===== src/rtl/pc_sequencer_pkg.sv =====
// Shared definitions for the program-counter sequencer and its return stack.
package pc_sequencer_pkg;

  localparam int unsigned DEFAULT_ADDR_W      = 8;
  localparam int unsigned DEFAULT_STACK_DEPTH = 8;
  localparam int unsigned PC_RESET            = 0;

  typedef enum logic [1:0] {
    SEQ_BOOT = 2'd0,
    SEQ_RUN  = 2'd1,
    SEQ_TRAP = 2'd2
  } seq_state_e;

endpackage


===== src/rtl/pc_sequencer_return_stack.sv =====
// Pointer-based LIFO of return addresses; the occupancy count doubles as the write pointer.
module return_stack
  import pc_sequencer_pkg::*;
#(
  parameter int unsigned WIDTH = DEFAULT_ADDR_W,
  parameter int unsigned DEPTH = DEFAULT_STACK_DEPTH,
  localparam int unsigned PTR_W = $clog2(DEPTH),
  localparam int unsigned CNT_W = PTR_W + 1
) (
  input  logic             clk,
  input  logic             rst_n,
  input  logic             push_i,
  input  logic             pop_i,
  input  logic [WIDTH-1:0] data_i,
  output logic [WIDTH-1:0] top_o,
  output logic [CNT_W-1:0] depth_o,
  output logic             full_o,
  output logic             empty_o
);

  logic [WIDTH-1:0] mem_q [DEPTH];
  logic [CNT_W-1:0] depth_q;
  logic [PTR_W-1:0] wr_idx;
  logic [PTR_W-1:0] top_idx;

  assign wr_idx  = depth_q[PTR_W-1:0];
  assign top_idx = PTR_W'(depth_q - CNT_W'(1));
  assign full_o  = (depth_q == CNT_W'(DEPTH));
  assign empty_o = (depth_q == '0);
  assign top_o   = mem_q[top_idx];
  assign depth_o = depth_q;

  // Entries are cleared on reset so no return address survives it.
  always_ff @(posedge clk or negedge rst_n) begin
    if (!rst_n) begin
      depth_q <= '0;
      for (int unsigned i = 0; i < DEPTH; i++) begin
        mem_q[i] <= '0;
      end
    end else if (push_i && !full_o) begin
      mem_q[wr_idx] <= data_i;
      depth_q       <= depth_q + CNT_W'(1);
    end else if (pop_i && !empty_o) begin
      depth_q <= depth_q - CNT_W'(1);
    end
  end

endmodule


===== src/rtl/pc_sequencer.sv =====
// Program counter and call-stack controller driving the instruction ROM address.
module pc_sequencer
  import pc_sequencer_pkg::*;
#(
  parameter int unsigned ADDR_W      = DEFAULT_ADDR_W,
  parameter int unsigned STACK_DEPTH = DEFAULT_STACK_DEPTH,
  localparam int unsigned DEPTH_W = $clog2(STACK_DEPTH) + 1
) (
  input  logic               Clock,
  input  logic               Reset,
  input  logic               iStall,
  input  logic               iRet,
  input  logic               iCall,
  input  logic               iJump,
  input  logic               iBranchTaken,
  input  logic [ADDR_W-1:0]  iTarget,
  output logic [ADDR_W-1:0]  oPC,
  output logic               oValid,
  output logic [DEPTH_W-1:0] oDepth,
  output logic               oOverflow,
  output logic               oUnderflow
);

  seq_state_e        state_q, state_d;
  logic [ADDR_W-1:0] pc_q, pc_d;
  logic [ADDR_W-1:0] pc_inc;
  logic              valid_q, valid_d;
  logic              ovf_q, ovf_d;
  logic              unf_q, unf_d;
  logic              push, pop;
  logic [ADDR_W-1:0] stack_top;
  logic              stack_full, stack_empty;

  assign pc_inc = pc_q + ADDR_W'(1);

  return_stack #(
    .WIDTH (ADDR_W),
    .DEPTH (STACK_DEPTH)
  ) u_stack (
    .clk     (Clock),
    .rst_n   (Reset),
    .push_i  (push),
    .pop_i   (pop),
    .data_i  (pc_inc),
    .top_o   (stack_top),
    .depth_o (oDepth),
    .full_o  (stack_full),
    .empty_o (stack_empty)
  );

  always_ff @(posedge Clock or negedge Reset) begin
    if (!Reset) begin
      state_q <= SEQ_BOOT;
      pc_q    <= ADDR_W'(PC_RESET);
      valid_q <= 1'b0;
      ovf_q   <= 1'b0;
      unf_q   <= 1'b0;
    end else begin
      state_q <= state_d;
      pc_q    <= pc_d;
      valid_q <= valid_d;
      ovf_q   <= ovf_d;
      unf_q   <= unf_d;
    end
  end

  // Next-PC mux in strobe priority order; faults freeze the PC on the faulting instruction.
  always_comb begin
    state_d = state_q;
    pc_d    = pc_q;
    ovf_d   = ovf_q;
    unf_d   = unf_q;
    push    = 1'b0;
    pop     = 1'b0;
    unique case (state_q)
      SEQ_BOOT: state_d = SEQ_RUN;
      SEQ_RUN: begin
        if (iStall) begin
          pc_d = pc_q;
        end else if (iRet) begin
          if (stack_empty) begin
            unf_d   = 1'b1;
            state_d = SEQ_TRAP;
          end else begin
            pop  = 1'b1;
            pc_d = stack_top;
          end
        end else if (iCall) begin
          if (stack_full) begin
            ovf_d   = 1'b1;
            state_d = SEQ_TRAP;
          end else begin
            push = 1'b1;
            pc_d = iTarget;
          end
        end else if (iJump || iBranchTaken) begin
          pc_d = iTarget;
        end else begin
          pc_d = pc_inc;
        end
      end
      SEQ_TRAP: state_d = SEQ_TRAP;
      default:  state_d = SEQ_BOOT;
    endcase
    valid_d = (state_d == SEQ_RUN);
  end

  assign oPC        = pc_q;
  assign oValid     = valid_q;
  assign oOverflow  = ovf_q;
  assign oUnderflow = unf_q;

endmodule


===== config.mk =====
export PLATFORM = asap7
export DESIGN_NAME = pc_sequencer
export DESIGN_NICKNAME = d
export VERILOG_FILES = /design/src/rtl/pc_sequencer_pkg.sv /design/src/rtl/pc_sequencer_return_stack.sv /design/src/rtl/pc_sequencer.sv
export SDC_FILE = /design/constraint.sdc
export NUM_CORES = 1
export LEC_CHECK = 0
export BUFFER_PORTS_ARGS = -buffer_cell BUFx2_ASAP7_75t_R
export CAP_MARGIN = 20
export CORE_ASPECT_RATIO = 1.4
export CORE_MARGIN = 1.2
export CORE_UTILIZATION = 45
export CORNER = TC
export DETAILED_ROUTE_END_ITERATION = 6
export PLACE_DENSITY = 0.64
export SLEW_MARGIN = 40
export SYNTH_ARGS = -nofsm -noshare
export SYNTH_HDL_FRONTEND = slang
export SYNTH_SLANG_ARGS = --single-unit

===== constraint.sdc =====
# times in ps, capacitances in fF
create_clock -name Clock -period 890 [get_ports Clock]
set_clock_uncertainty 20 [all_clocks]
set_input_delay 44.5 -clock Clock [delete_from_list [all_inputs] [get_ports Clock]]
set_output_delay 44.5 -clock Clock [all_outputs]
set_load 1 [all_outputs]

* After elaboration in Yosys (flattened, before gate mapping) *
Index checks and enable logic that the tools add are counted.

storage, ports and cells
  flip-flop bits (word level) = 81
  latch bits = 0
  memory bits (writable) = 0
  ROM bits = 0
  bits of input ports = 15
  output and inout port bits = 15
  logic and storage cells = 70
  memories kept = 0

operators by class
  add/subtract/negate cells = 3
  $mul = 0
  div/mod/pow operators = 0
  $lt $le $gt $ge = 3
  equality and inequality tests = 6
  shift operators = 0
  multiplexer cells = 28
  bitwise operators = 4
  reductions and logical operators = 12

operators with widths
  cell                                                                    count
  64-bit bitwise mux                                                      1
  8-bit 2-to-1 mux                                                        8
  8-bit binary-select mux with 3-bit select                               1
  8-bit demux with 3-bit select                                           1
  2-bit 2-to-1 mux                                                        5
  1-bit 2-to-1 mux                                                        9
  8-bit by 1-bit adder with 8-bit output (second input constant)          1
  4-bit >= comparator (second input constant)                             2
  4-bit 2-to-1 mux                                                        2
  3-bit inverter with 4-bit output                                        2
  4-bit AND reduction                                                     2
  2-bit case mux with 3 select lines                                      1
  5-bit AND reduction                                                     1
  4-bit by 1-bit adder with 4-bit output (second input constant)          1
  2-bit by 1-bit equality test with 1-bit output (second input constant)  2
  4-bit equality test (second input constant)                             1
  4-bit zero test                                                         1
  4-bit by 1-bit < comparator with 1-bit output (second input constant)   1
  4-bit by 1-bit subtractor with 4-bit output (second input constant)     1
  1-bit logical AND                                                       3
  3-bit inequality test (second input constant)                           1
  2-bit equality test (second input constant)                             1
  1-bit zero test                                                         2
  2-bit zero test                                                         1
  other kinds (4)                                                         5

* Longest topological paths before layout *
Gate-level depths: netlist of the first run.

  word-level depth = 8
  mapped depth = 8

* Hierarchy *
From an unflattened synthesis of the first run, not the netlist that was laid out.

unflattened totals
  cells, all modules = 467
  area, all modules = 67.695 µm²

by module, submodules not included
  module        times used  cells each  area an instance (µm²)  sequential area each (µm²)
  return_stack  1           357         53.756                  25.777
  pc_sequencer  1           110         13.938                  4.549

* Worst setup path before layout of the first run *
No wires, ideal clock.

  path type = flip-flop to flip-flop
  start = reg state_q[0]
  end = reg u_stack.mem_q[13] in the netlist's numbering
  setup time = 18.8 ps
  arrival = 272.3 ps
  slack = 578.9 ps
  cell stages (with the launch flop) = 9
  path buffers = 2
  period minus slack after synthesis = 311.1 ps
  cells stage by stage = DFFASRHQNx1 NOR2x2 INVx1 OR4x2 OR3x1 BUFx3 BUFx4f NAND2x1 OA21x2

on the way
  longest elaborated chain between the ends = 3

RTL lines
  element                                         RTL line                         RTL
  from (decl)                                     pc_sequencer.sv:24               seq_state_e state_q, state_d;
  from (signal assigned)                          pc_sequencer.sv:59               state_q <= state_d;
  2-bit by 1-bit equality test with 1-bit output  pc_sequencer.sv:75               unique case (state_q)
  1-bit 2-to-1 mux                                pc_sequencer.sv:75
  1-bit logical AND                               pc_sequencer_return_stack.sv:40  end else if (push_i && !full_o) begin
  to (signal, indexed assignment)                 pc_sequencer_return_stack.sv:41  mem_q[wr_idx] <= data_i;
  to (decl)                                       pc_sequencer_return_stack.sv:21  logic [WIDTH-1:0] mem_q [DEPTH];

No other way between the ends.
A chain may end at the register's enable or synchronous reset.

* Final worst setup path of the first run *
  start = reg u_stack.depth_q[0], in the netlist u_stack.depth_o[0]
  end = reg u_stack.mem_q[20] in the netlist's numbering

on the way
  longest elaborated chain between the ends = 7

RTL lines
  element                                                                      RTL line                         RTL
  from (decl)                                                                  pc_sequencer_return_stack.sv:22  logic [CNT_W-1:0] depth_q;
  from (signal assigned)                                                       pc_sequencer_return_stack.sv:42  depth_q <= depth_q + CNT_W'(1);
  from (signal assigned)                                                       pc_sequencer_return_stack.sv:44  depth_q <= depth_q - CNT_W'(1);
  parallel branches: the longest is 7 deep, another holds 4-bit >= comparator  -

Parallel ways; which one is timed is not known.

==> results.txt, run 1 <==
CTS root buffer - BUFx4
grt total ovfl - 0
Cells after Synth - 415
Largest delay share family, worst path - simple AND/OR/NAND/NOR gates
Distinct cells, synth - 36
IO Pins - 30
Setup crit end kind - flop
initial core utilization - 46.1%
Max rail drop VDD - 0.945 mV
H-tree depth - 3
Post-Syn Area - 63.1 sq um
Routed Antenna Nets - 0
Avg Cell Area, Syn - 0.152 sq um
site row count - 51
YS warnings - 1
DP HPWL - 952 microns
Die Footprint - 204 sq um
fraction of layout cells with a size suffix above 1 - 30.1%
Area contributors post-synth - DFFASRHQNx1, AO21x1, OA21x2, NAND2x1, NOR2x1
Max stage delay on crit path - 121 ps
post_cts resized - 0
fmax - 2.22 GHz
R2R depth - 4
DRC violations left - 0
Final nets - 529
DRT Pass-1 Iters - 4
vias in the first global route - 3901
Cells after DPL - 601
Cell Pwr Density - 2500 nW/um^2
most frequent cells in the layout - DFFASRHQNx1, TIEHIx1, AO21x1
GP Congestion - 0.577
critical path startpoint category - flop
Least-Margin Pin Slew - 165 ps
TNS Setup - 0 ps
CP Data Required Time - 918 ps
wire per inst - 2.20 microns
Worst slew margin - 48.5%
buffers added on ports - 29
LEAKAGE - 0.0574 uW
cell chain of the critical path - INVx1, NAND2x1, OR3x1, OA21x2
Slew Limit Fails - 0
CTS Buf Count - 9
RR Endpoint - u_stack.mem_q[20]
status - complete, no violations
final WL - 1.37 mm
clock sink count - 80
Iteration-0 DRC Markers - 92
total core area - 137 sq um
critical path depth - 4
GR Util All Layers - 8.39%
Final setup viols - 0
wire length of the first global-routing pass - 2.12 mm
Final Non-Filler Cells - 621
area leader, netlist - DFFASRHQNx1
critical path type - reg2reg
layout overhead on the synthesized area - 14.0%
Vias per Instance - 6.92
RSZ-0062 raised after global routing - no
Critical Path End - u_stack.mem_q[20]
reg2reg start - u_stack.depth_o[0]
post-layout minimum cycle time - 451 ps
die height - 16.4 microns
final-report hold violation count - 0
crit share post-route - 50.6%
Worst Path Max Fanout - 19
reg2reg setup slack - 439 ps
Longest Clk Path Bufs - 2
Worst setup startpoint - u_stack.depth_o[0]
antenna diode count - 0
CP bufs+invs - 1
overall die width - 12.4 microns
latest clock arrival within the worst-skew pair - 65 ps
CTS tree - built
arrival time worst endpoint - 479 ps
worst hold path type - in2reg
Clk pin slew, worst setup/hold paths - 26 ps
Synth Register Bits - 80
post-synthesis sequential area ratio - 48.1%
Slowest-stage cell, CP - DFFASRHQNx1
max_cap viols - 0
hold_sp - iTarget[7]
post-synth top area share - 48.1%
largest net degree at the start of global routing - 81
Vias - 4298
==> cell families after synthesis <==
| group | Yosys count | share of synthesized area [%] |
|---|---|---|
| buf+inv | 50 | 5.66 |
| simple gates | 131 | 18.6 |
| compound gates | 142 | 24.8 |
| xor+xnor | 11 | 2.82 |
| flops | 80 | 48.1 |
| other cells | 1 | 0.0693 |
==> cell type report <==
cell class                      count  area [sq um]
Fill cell                         718          64.9
Sequential cell                    80          30.3
Multi-Input combinational cell    284          29.2
Tie cell                           80          3.50
Tap cell                          102          2.97
Timing Repair Buffer               34          2.95
Clock buffer                       13          1.68
Inverter                           25          1.11
Clock inverter                      3         0.248
==> worst min path at each step <==
stage	endpoint	slack (ps)	cells after the start
2_1_floorplan	oOverflow	3	0
3_3_place_gp	oOverflow	36	1
3_5_place_dp	oOverflow	36	1
4_1_cts	oPC[7]	2	4
5_1_grt	oPC[7]	3	4
6_report	oPC[7]	1	4
==> worst min-delay path, cell delays in order <==
cell	delay, ps
BUFx2	16
AOI21x1	10
AO32x1	24
AOI21x1	9
==> per-stage QoR <==
step	area [sq um]	utilization [%]	setup slack, ps	total power [uW]	hold slack, ps
final	71.9	52.6	439	180	1.36
after global routing	71.9	52.6	425	185	2.66
after detailed placement	69.3	50.6	453	108	36.3
after CTS	71.2	52.0	450	180	1.62
after floorplan	66.6	-	579	103	3.34
after global placement	69.3	50.6	464	108	35.8
==> flip-flops by register name, indices dropped and copies added (netlist names) <==
name and flops:
u_stack.mem_q 64, u_stack.depth_o 4, oUnderflow 1, oPC 8
state_q 2, oOverflow 1
==> what timing repair did <==
item                      CTS  global route
setup buffers               0             0
hold buffers                0             2
hold endpoints to repair    0            25
==> Yosys cell counts (all sizes together) <==
library cell / count
AO22: 3
NAND2: 47
INV: 25
AOI21: 5
AND2: 22
OR4: 1
AO32: 2
OAI21: 4
AND3: 11
AOI211: 3
NOR2: 30
OA211: 5
XNOR2: 10
NOR3: 1
AOI221: 1
OA21: 41
DFFASRHQN: 80
AO211: 1
TIEHI: 1
OA222: 8
OA22: 12
XOR2: 1
OR3: 13
OR5: 1
BUF: 25
OR2: 4
AO221: 2
AND4: 1
AO21: 55
==> power breakdown <==
group          internal (uW)  switching, uW
clock network           36.5           37.7
registers               88.8           1.89
logic                   6.62           8.54
total                    132           48.1
==> routing by layer <==
metal	global-route usage, %	wire (microns)
M2	18.8	511
M3	18.0	725
M4	1.57	92
M5	2.35	37
M6	0	0
M7	0	0
No activity file was read; power rests on OpenSTA's default activity.
==> run 2, diff against run 1 <==
Settings changed: PLACE_DENSITY 0.64 to 0.66.
Clock period 890 ps to 368 ps, I/O delays scaled along.
==> run 2 against run 1 <==
Total power is 130% higher. Count of clock-buffer cells in the layout is 1 higher. Final cell count is 5.8% higher. Routed wire length is 4.8% higher. Sequential power is 140% higher. Sequential share of layout area is 1.3 points lower. Die area stayed put. Maximum frequency is 31% higher. Design area is 3.2% higher. Highest routed layer unchanged.
==> results.txt, run 2 (synthesized netlist as in run 1, its figures left out) <==
max_cap viols - 0
worst hold path type - in2reg
M4 WL - 106 microns
fraction of layout cells with a size suffix above 1 - 34.6%
site row count - 51
DRC violations left - 0
LEAKAGE - 0.0613 uW
fmax - 2.90 GHz
TNS Setup - 0 ps
Hold Path Sink - oPC[4]
largest net degree at the start of global routing - 48
Comb power frac - 9.5%
final WL - 1.43 mm
hold path cells - 5
Cell Pwr Density - 5630 nW/um^2
R2R depth - 7
status - complete, no violations
layout overhead on the synthesized area - 17.6%
CTS tree - built
Clk pin slew, worst setup/hold paths - 24 ps
critical path startpoint category - flop
vias in the first global route - 4123
wire per inst - 2.18 microns
Worst Path Max Fanout - 10
post-layout minimum cycle time - 345 ps
Iteration-0 DRC Markers - 163
Routed Antenna Nets - 0
Vias per Instance - 6.69
Setup crit end kind - flop
die height - 16.4 microns
H-tree depth - 3
DRT M2 WL - 490 microns
max reg flops - 64
wire length of the first global-routing pass - 2.22 mm
final-report hold violation count - 0
Die Footprint - 204 sq um
Final Non-Filler Cells - 657
clock sink count - 80
Final nets - 565
GP Congestion - 0.570
switching pwr - 113 uW
total core area - 137 sq um
CP Data Required Time - 395 ps
CTS Buf Count - 9
DRT Pass-1 Iters - 4
reg2reg start - state_q[0]
Cells after DPL - 619
Biggest register - u_stack.mem_q
DP HPWL - 1.01 mm
critical path type - reg2reg
CTS root buffer - BUFx4
Vias - 4397
GR Util All Layers - 8.77%
most frequent cells in the layout - DFFASRHQNx1, TIEHIx1, AO21x1
Longest Clk Path Bufs - 2
Slew Limit Fails - 0
antenna diode count - 0
switch share - 27.0%
M3 routed WL - 796 microns
Worst Hold Margin - 4.77 ps
hold_sp - iTarget[4]
post_cts resized - 0
buffers added on ports - 29
post-route design area - 74.2 sq um
RR Endpoint - u_stack.mem_q[7]
Final setup viols - 0
clock network power share - 38.1%
latest clock arrival within the worst-skew pair - 64 ps
crit share post-route - 93.8%
Max rail drop VDD - 1.86 mV
Worst slew margin - 46.9%
overall die width - 12.4 microns
arrival time worst endpoint - 372 ps
initial core utilization - 46.1%
placed instance area - 71.0 sq um
RSZ-0062 raised after global routing - no
Int Power - 305 uW
grt total ovfl - 0
Least-Margin Pin Slew - 170 ps
Flop pwr share - 52.4%
IO Pins - 30
reg2reg setup slack - 23 ps
[run 2: cell count changes in the layout (fill, tap and decap cells not counted), sizes merged]
cell,previous run,this run
BUF,47,84
INV,28,27
[run 2: power groups by stage]
| stage | combinational, uW | sequential, uW | clock, uW |
|---|---|---|---|
| 6_report | 39.5 | 219 | 159 |
| 5_1_grt | 41.7 | 219 | 169 |
| 4_1_cts | 39.0 | 219 | 161 |
| 3_5_place_dp | 35.5 | 226 | 0 |
| 3_3_place_gp | 35.4 | 226 | 0 |
| 2_1_floorplan | 24.6 | 225 | 0 |
[run 2: area by class of cell]
type	instances	area (sq um)
Timing Repair Buffer	70	5.50
Tie cell	80	3.50
Sequential cell	80	30.3
Clock inverter	2	0.160
Fill cell	713	62.6
Clock buffer	14	1.49
Inverter	25	1.11
Tap cell	102	2.97
Multi-Input combinational cell	284	29.2
[run 2: worst max path at each step]
stage	end	from	slack [ps]
global placement	u_stack.mem_q[6]	state_q[0]	34
floorplan	u_stack.mem_q[13]	state_q[0]	57
detailed placement	u_stack.mem_q[6]	state_q[0]	31
finish	u_stack.mem_q[7]	state_q[0]	23
CTS	u_stack.mem_q[7]	state_q[0]	26
global route	u_stack.mem_q[5]	state_q[0]	18
[run 2: stage by stage]
stage               worst slack [ps]  utilization, %  total power (uW)
detailed placement              31.3            51.9               261
CTS                             26.3            54.2               419
global placement                34.2            51.9               261
finish                          22.9            54.2               417
global route                    18.3            54.2               430
floorplan                       56.9               -               249
[run 2: what timing repair did]
item                       in CTS  in global routing
setup buffers                   0                  0
setup endpoints to repair       0                  0
hold buffers                   21                  1
hold endpoints to repair       45                  4
[run 2: worst max-delay path, cell delays in order, from the launching register on]
cell and delay, ps:
DFFASRHQNx1 72, NOR2x2 19, INVx1 15, OR4x2 61
OR3x1 59, BUFx3 42, NAND2x1 15, OA21x2 23
[run 2: routing by layer]
metal  global-route usage, %  share of wire, %  vias to the layer above
M5                      2.37               2.7                        0
M4                      1.61               7.4                       36
M7                         0                 0                        -
M6                         0                 0                        0
M2                      18.6                34                     2507
M3                      19.7                56                      237
M1                         -                 -                     1617
==> run 3, diff against run 2 <==
Settings changed: CORE_UTILIZATION 45 to 55, PLACE_DENSITY 0.66 to 0.78, SKIP_LAST_GASP from default to 1.
==> run 3 against run 2 <==
Total power up 3.4%. Routed wire length down 5.8%. First-iteration DRC count down 35%. Design area down 0.59%. Maximum frequency up 3.4%. Register-to-register slack better by 11 ps. Critical endpoint is now u_stack.mem_q[18].
==> results.txt, run 3 (synthesized netlist as in run 1, its figures left out) <==
status - complete, no violations
M4 Use GR - 1.82%
IO Pins - 30
CP bufs+invs - 2
Worst Hold Margin - 2.83 ps
CTS tree - built
Routed Antenna Nets - 0
wire per inst - 2.10 microns
fraction of layout cells with a size suffix above 1 - 34.0%
most frequent cells in the layout - DFFASRHQNx1, TIEHIx1, AO21x1
site row count - 46
max reg flops - 64
pre-CTS WS - 40.0 ps
Vias per Instance - 7.05
Die Footprint - 173 sq um
Max rail drop VDD - 2.45 mV
wire length of the first global-routing pass - 2.15 mm
M3 GRT Util - 21.7%
largest net degree at the start of global routing - 45
critical path type - reg2reg
antenna diode count - 0
Clk pin slew, worst setup/hold paths - 25 ps
grt peak-use layer - M3
Iteration-0 DRC Markers - 106
critical path startpoint category - flop
DP HPWL - 967 microns
CTS Buf Count - 9
crit share post-route - 90.7%
vias in the first global route - 4151
GP Congestion - 0.594
total core area - 111 sq um
Post-Route Utilization - 66.3%
RSZ-0062 raised after global routing - no
Cell Pwr Density - 5850 nW/um^2
cell chain of the critical path - BUFx3, NAND2x1, OR3x1, BUFx6f, NAND2x1, OA21x2
layout overhead on the synthesized area - 16.9%
placed instance area - 70.6 sq um
CP Data Required Time - 395 ps
final WL - 1.35 mm
Slew Limit Fails - 0
arrival time worst endpoint - 361 ps
max_cap viols - 0
post-layout minimum cycle time - 334 ps
LEAKAGE - 0.0611 uW
post_cts resized - 0
most used cell, CP - NAND2x1
Slowest-stage cell, CP - DFFASRHQNx1
die height - 15.1 microns
Max stage delay on crit path - 79 ps
final worst slack - 34.3 ps
TNS Setup - 0 ps
CTS root buffer - BUFx4
initial core utilization - 56.7%
latest clock arrival within the worst-skew pair - 64 ps
Setup crit end kind - flop
grt total ovfl - 0
Worst Path Max Fanout - 15
post-route design area - 73.8 sq um
overall die width - 11.5 microns
fmax - 3.00 GHz
Biggest register - u_stack.mem_q
DRC violations left - 0
Final nets - 560
H-tree depth - 3
clock sink count - 80
worst hold path type - in2reg
Largest delay share family, worst path - simple AND/OR/NAND/NOR gates
Worst slew margin - 48.2%
buffers added on ports - 29
Longest Clk Path Bufs - 2
Least-Margin Pin Slew - 166 ps
Vias - 4529
GR Util All Layers - 9.71%
DRT Pass-1 Iters - 4
grt M2 use - 20.7%
Final setup viols - 0
final-report hold violation count - 0
run 3: path summary, 6_finish.rpt:
path | from | endpoint | slack [ps] | depth (start not counted)
max in group asynchronous | Reset | u_stack.mem_q[61] | 264 | 5
setup / recovery | u_stack.depth_o[1] | u_stack.mem_q[18] | 34 | 6
hold / removal | iTarget[3] | oPC[3] | 3 | 5
min in group asynchronous | Reset | u_stack.mem_q[49] | 10 | 6
setup reg to reg | u_stack.depth_o[1] | u_stack.mem_q[18] | 34 | 6
hold reg to reg | oOverflow | oOverflow | 35 | 1
run 3: area by class of cell:
cell class	instances	area, sq um
tap	92	2.68
timing repair buffer	65	5.12
multi-input combinational	284	29.2
inverter	25	1.11
sequential	80	30.3
tie	80	3.50
fill	598	37.6
clock inverter	1	0.0875
clock buffer	15	1.79
run 3: stage by stage:
stage	cells	power (uW)
2_1_floorplan	494	249
3_3_place_gp	608	260
3_5_place_dp	608	261
4_1_cts	642	431
5_1_grt	642	443
6_report	642	432
run 3: power by group:
part | leakage (uW) | internal, uW | total, uW | switching, uW
Clock | 0.00234 | 88.9 | 174 | 85.3
Combinational | 0.0430 | 17.0 | 38.8 | 21.7
Sequential | 0.0158 | 215 | 219 | 3.81
run 3: tightest hold or removal path: cells and delay by family:
family / cells / cell delay (ps)
buf+inv: 1 / 15
simple gates: 1 / 15
compound gates: 3 / 55
run 3: routing by layer:
layer | vias to the layer above | routed length, microns
M2 | 2581 | 463
M1 | 1607 | -
M3 | 301 | 737
M7 | - | 0
M4 | 40 | 111
M6 | 0 | 0
M5 | 0 | 36
run 3: what timing repair did:
action | 4_1_cts | 5_1_grt
hold endpoints to repair | 47 | 0
setup buffers | 0 | 0
hold buffers | 18 | 0
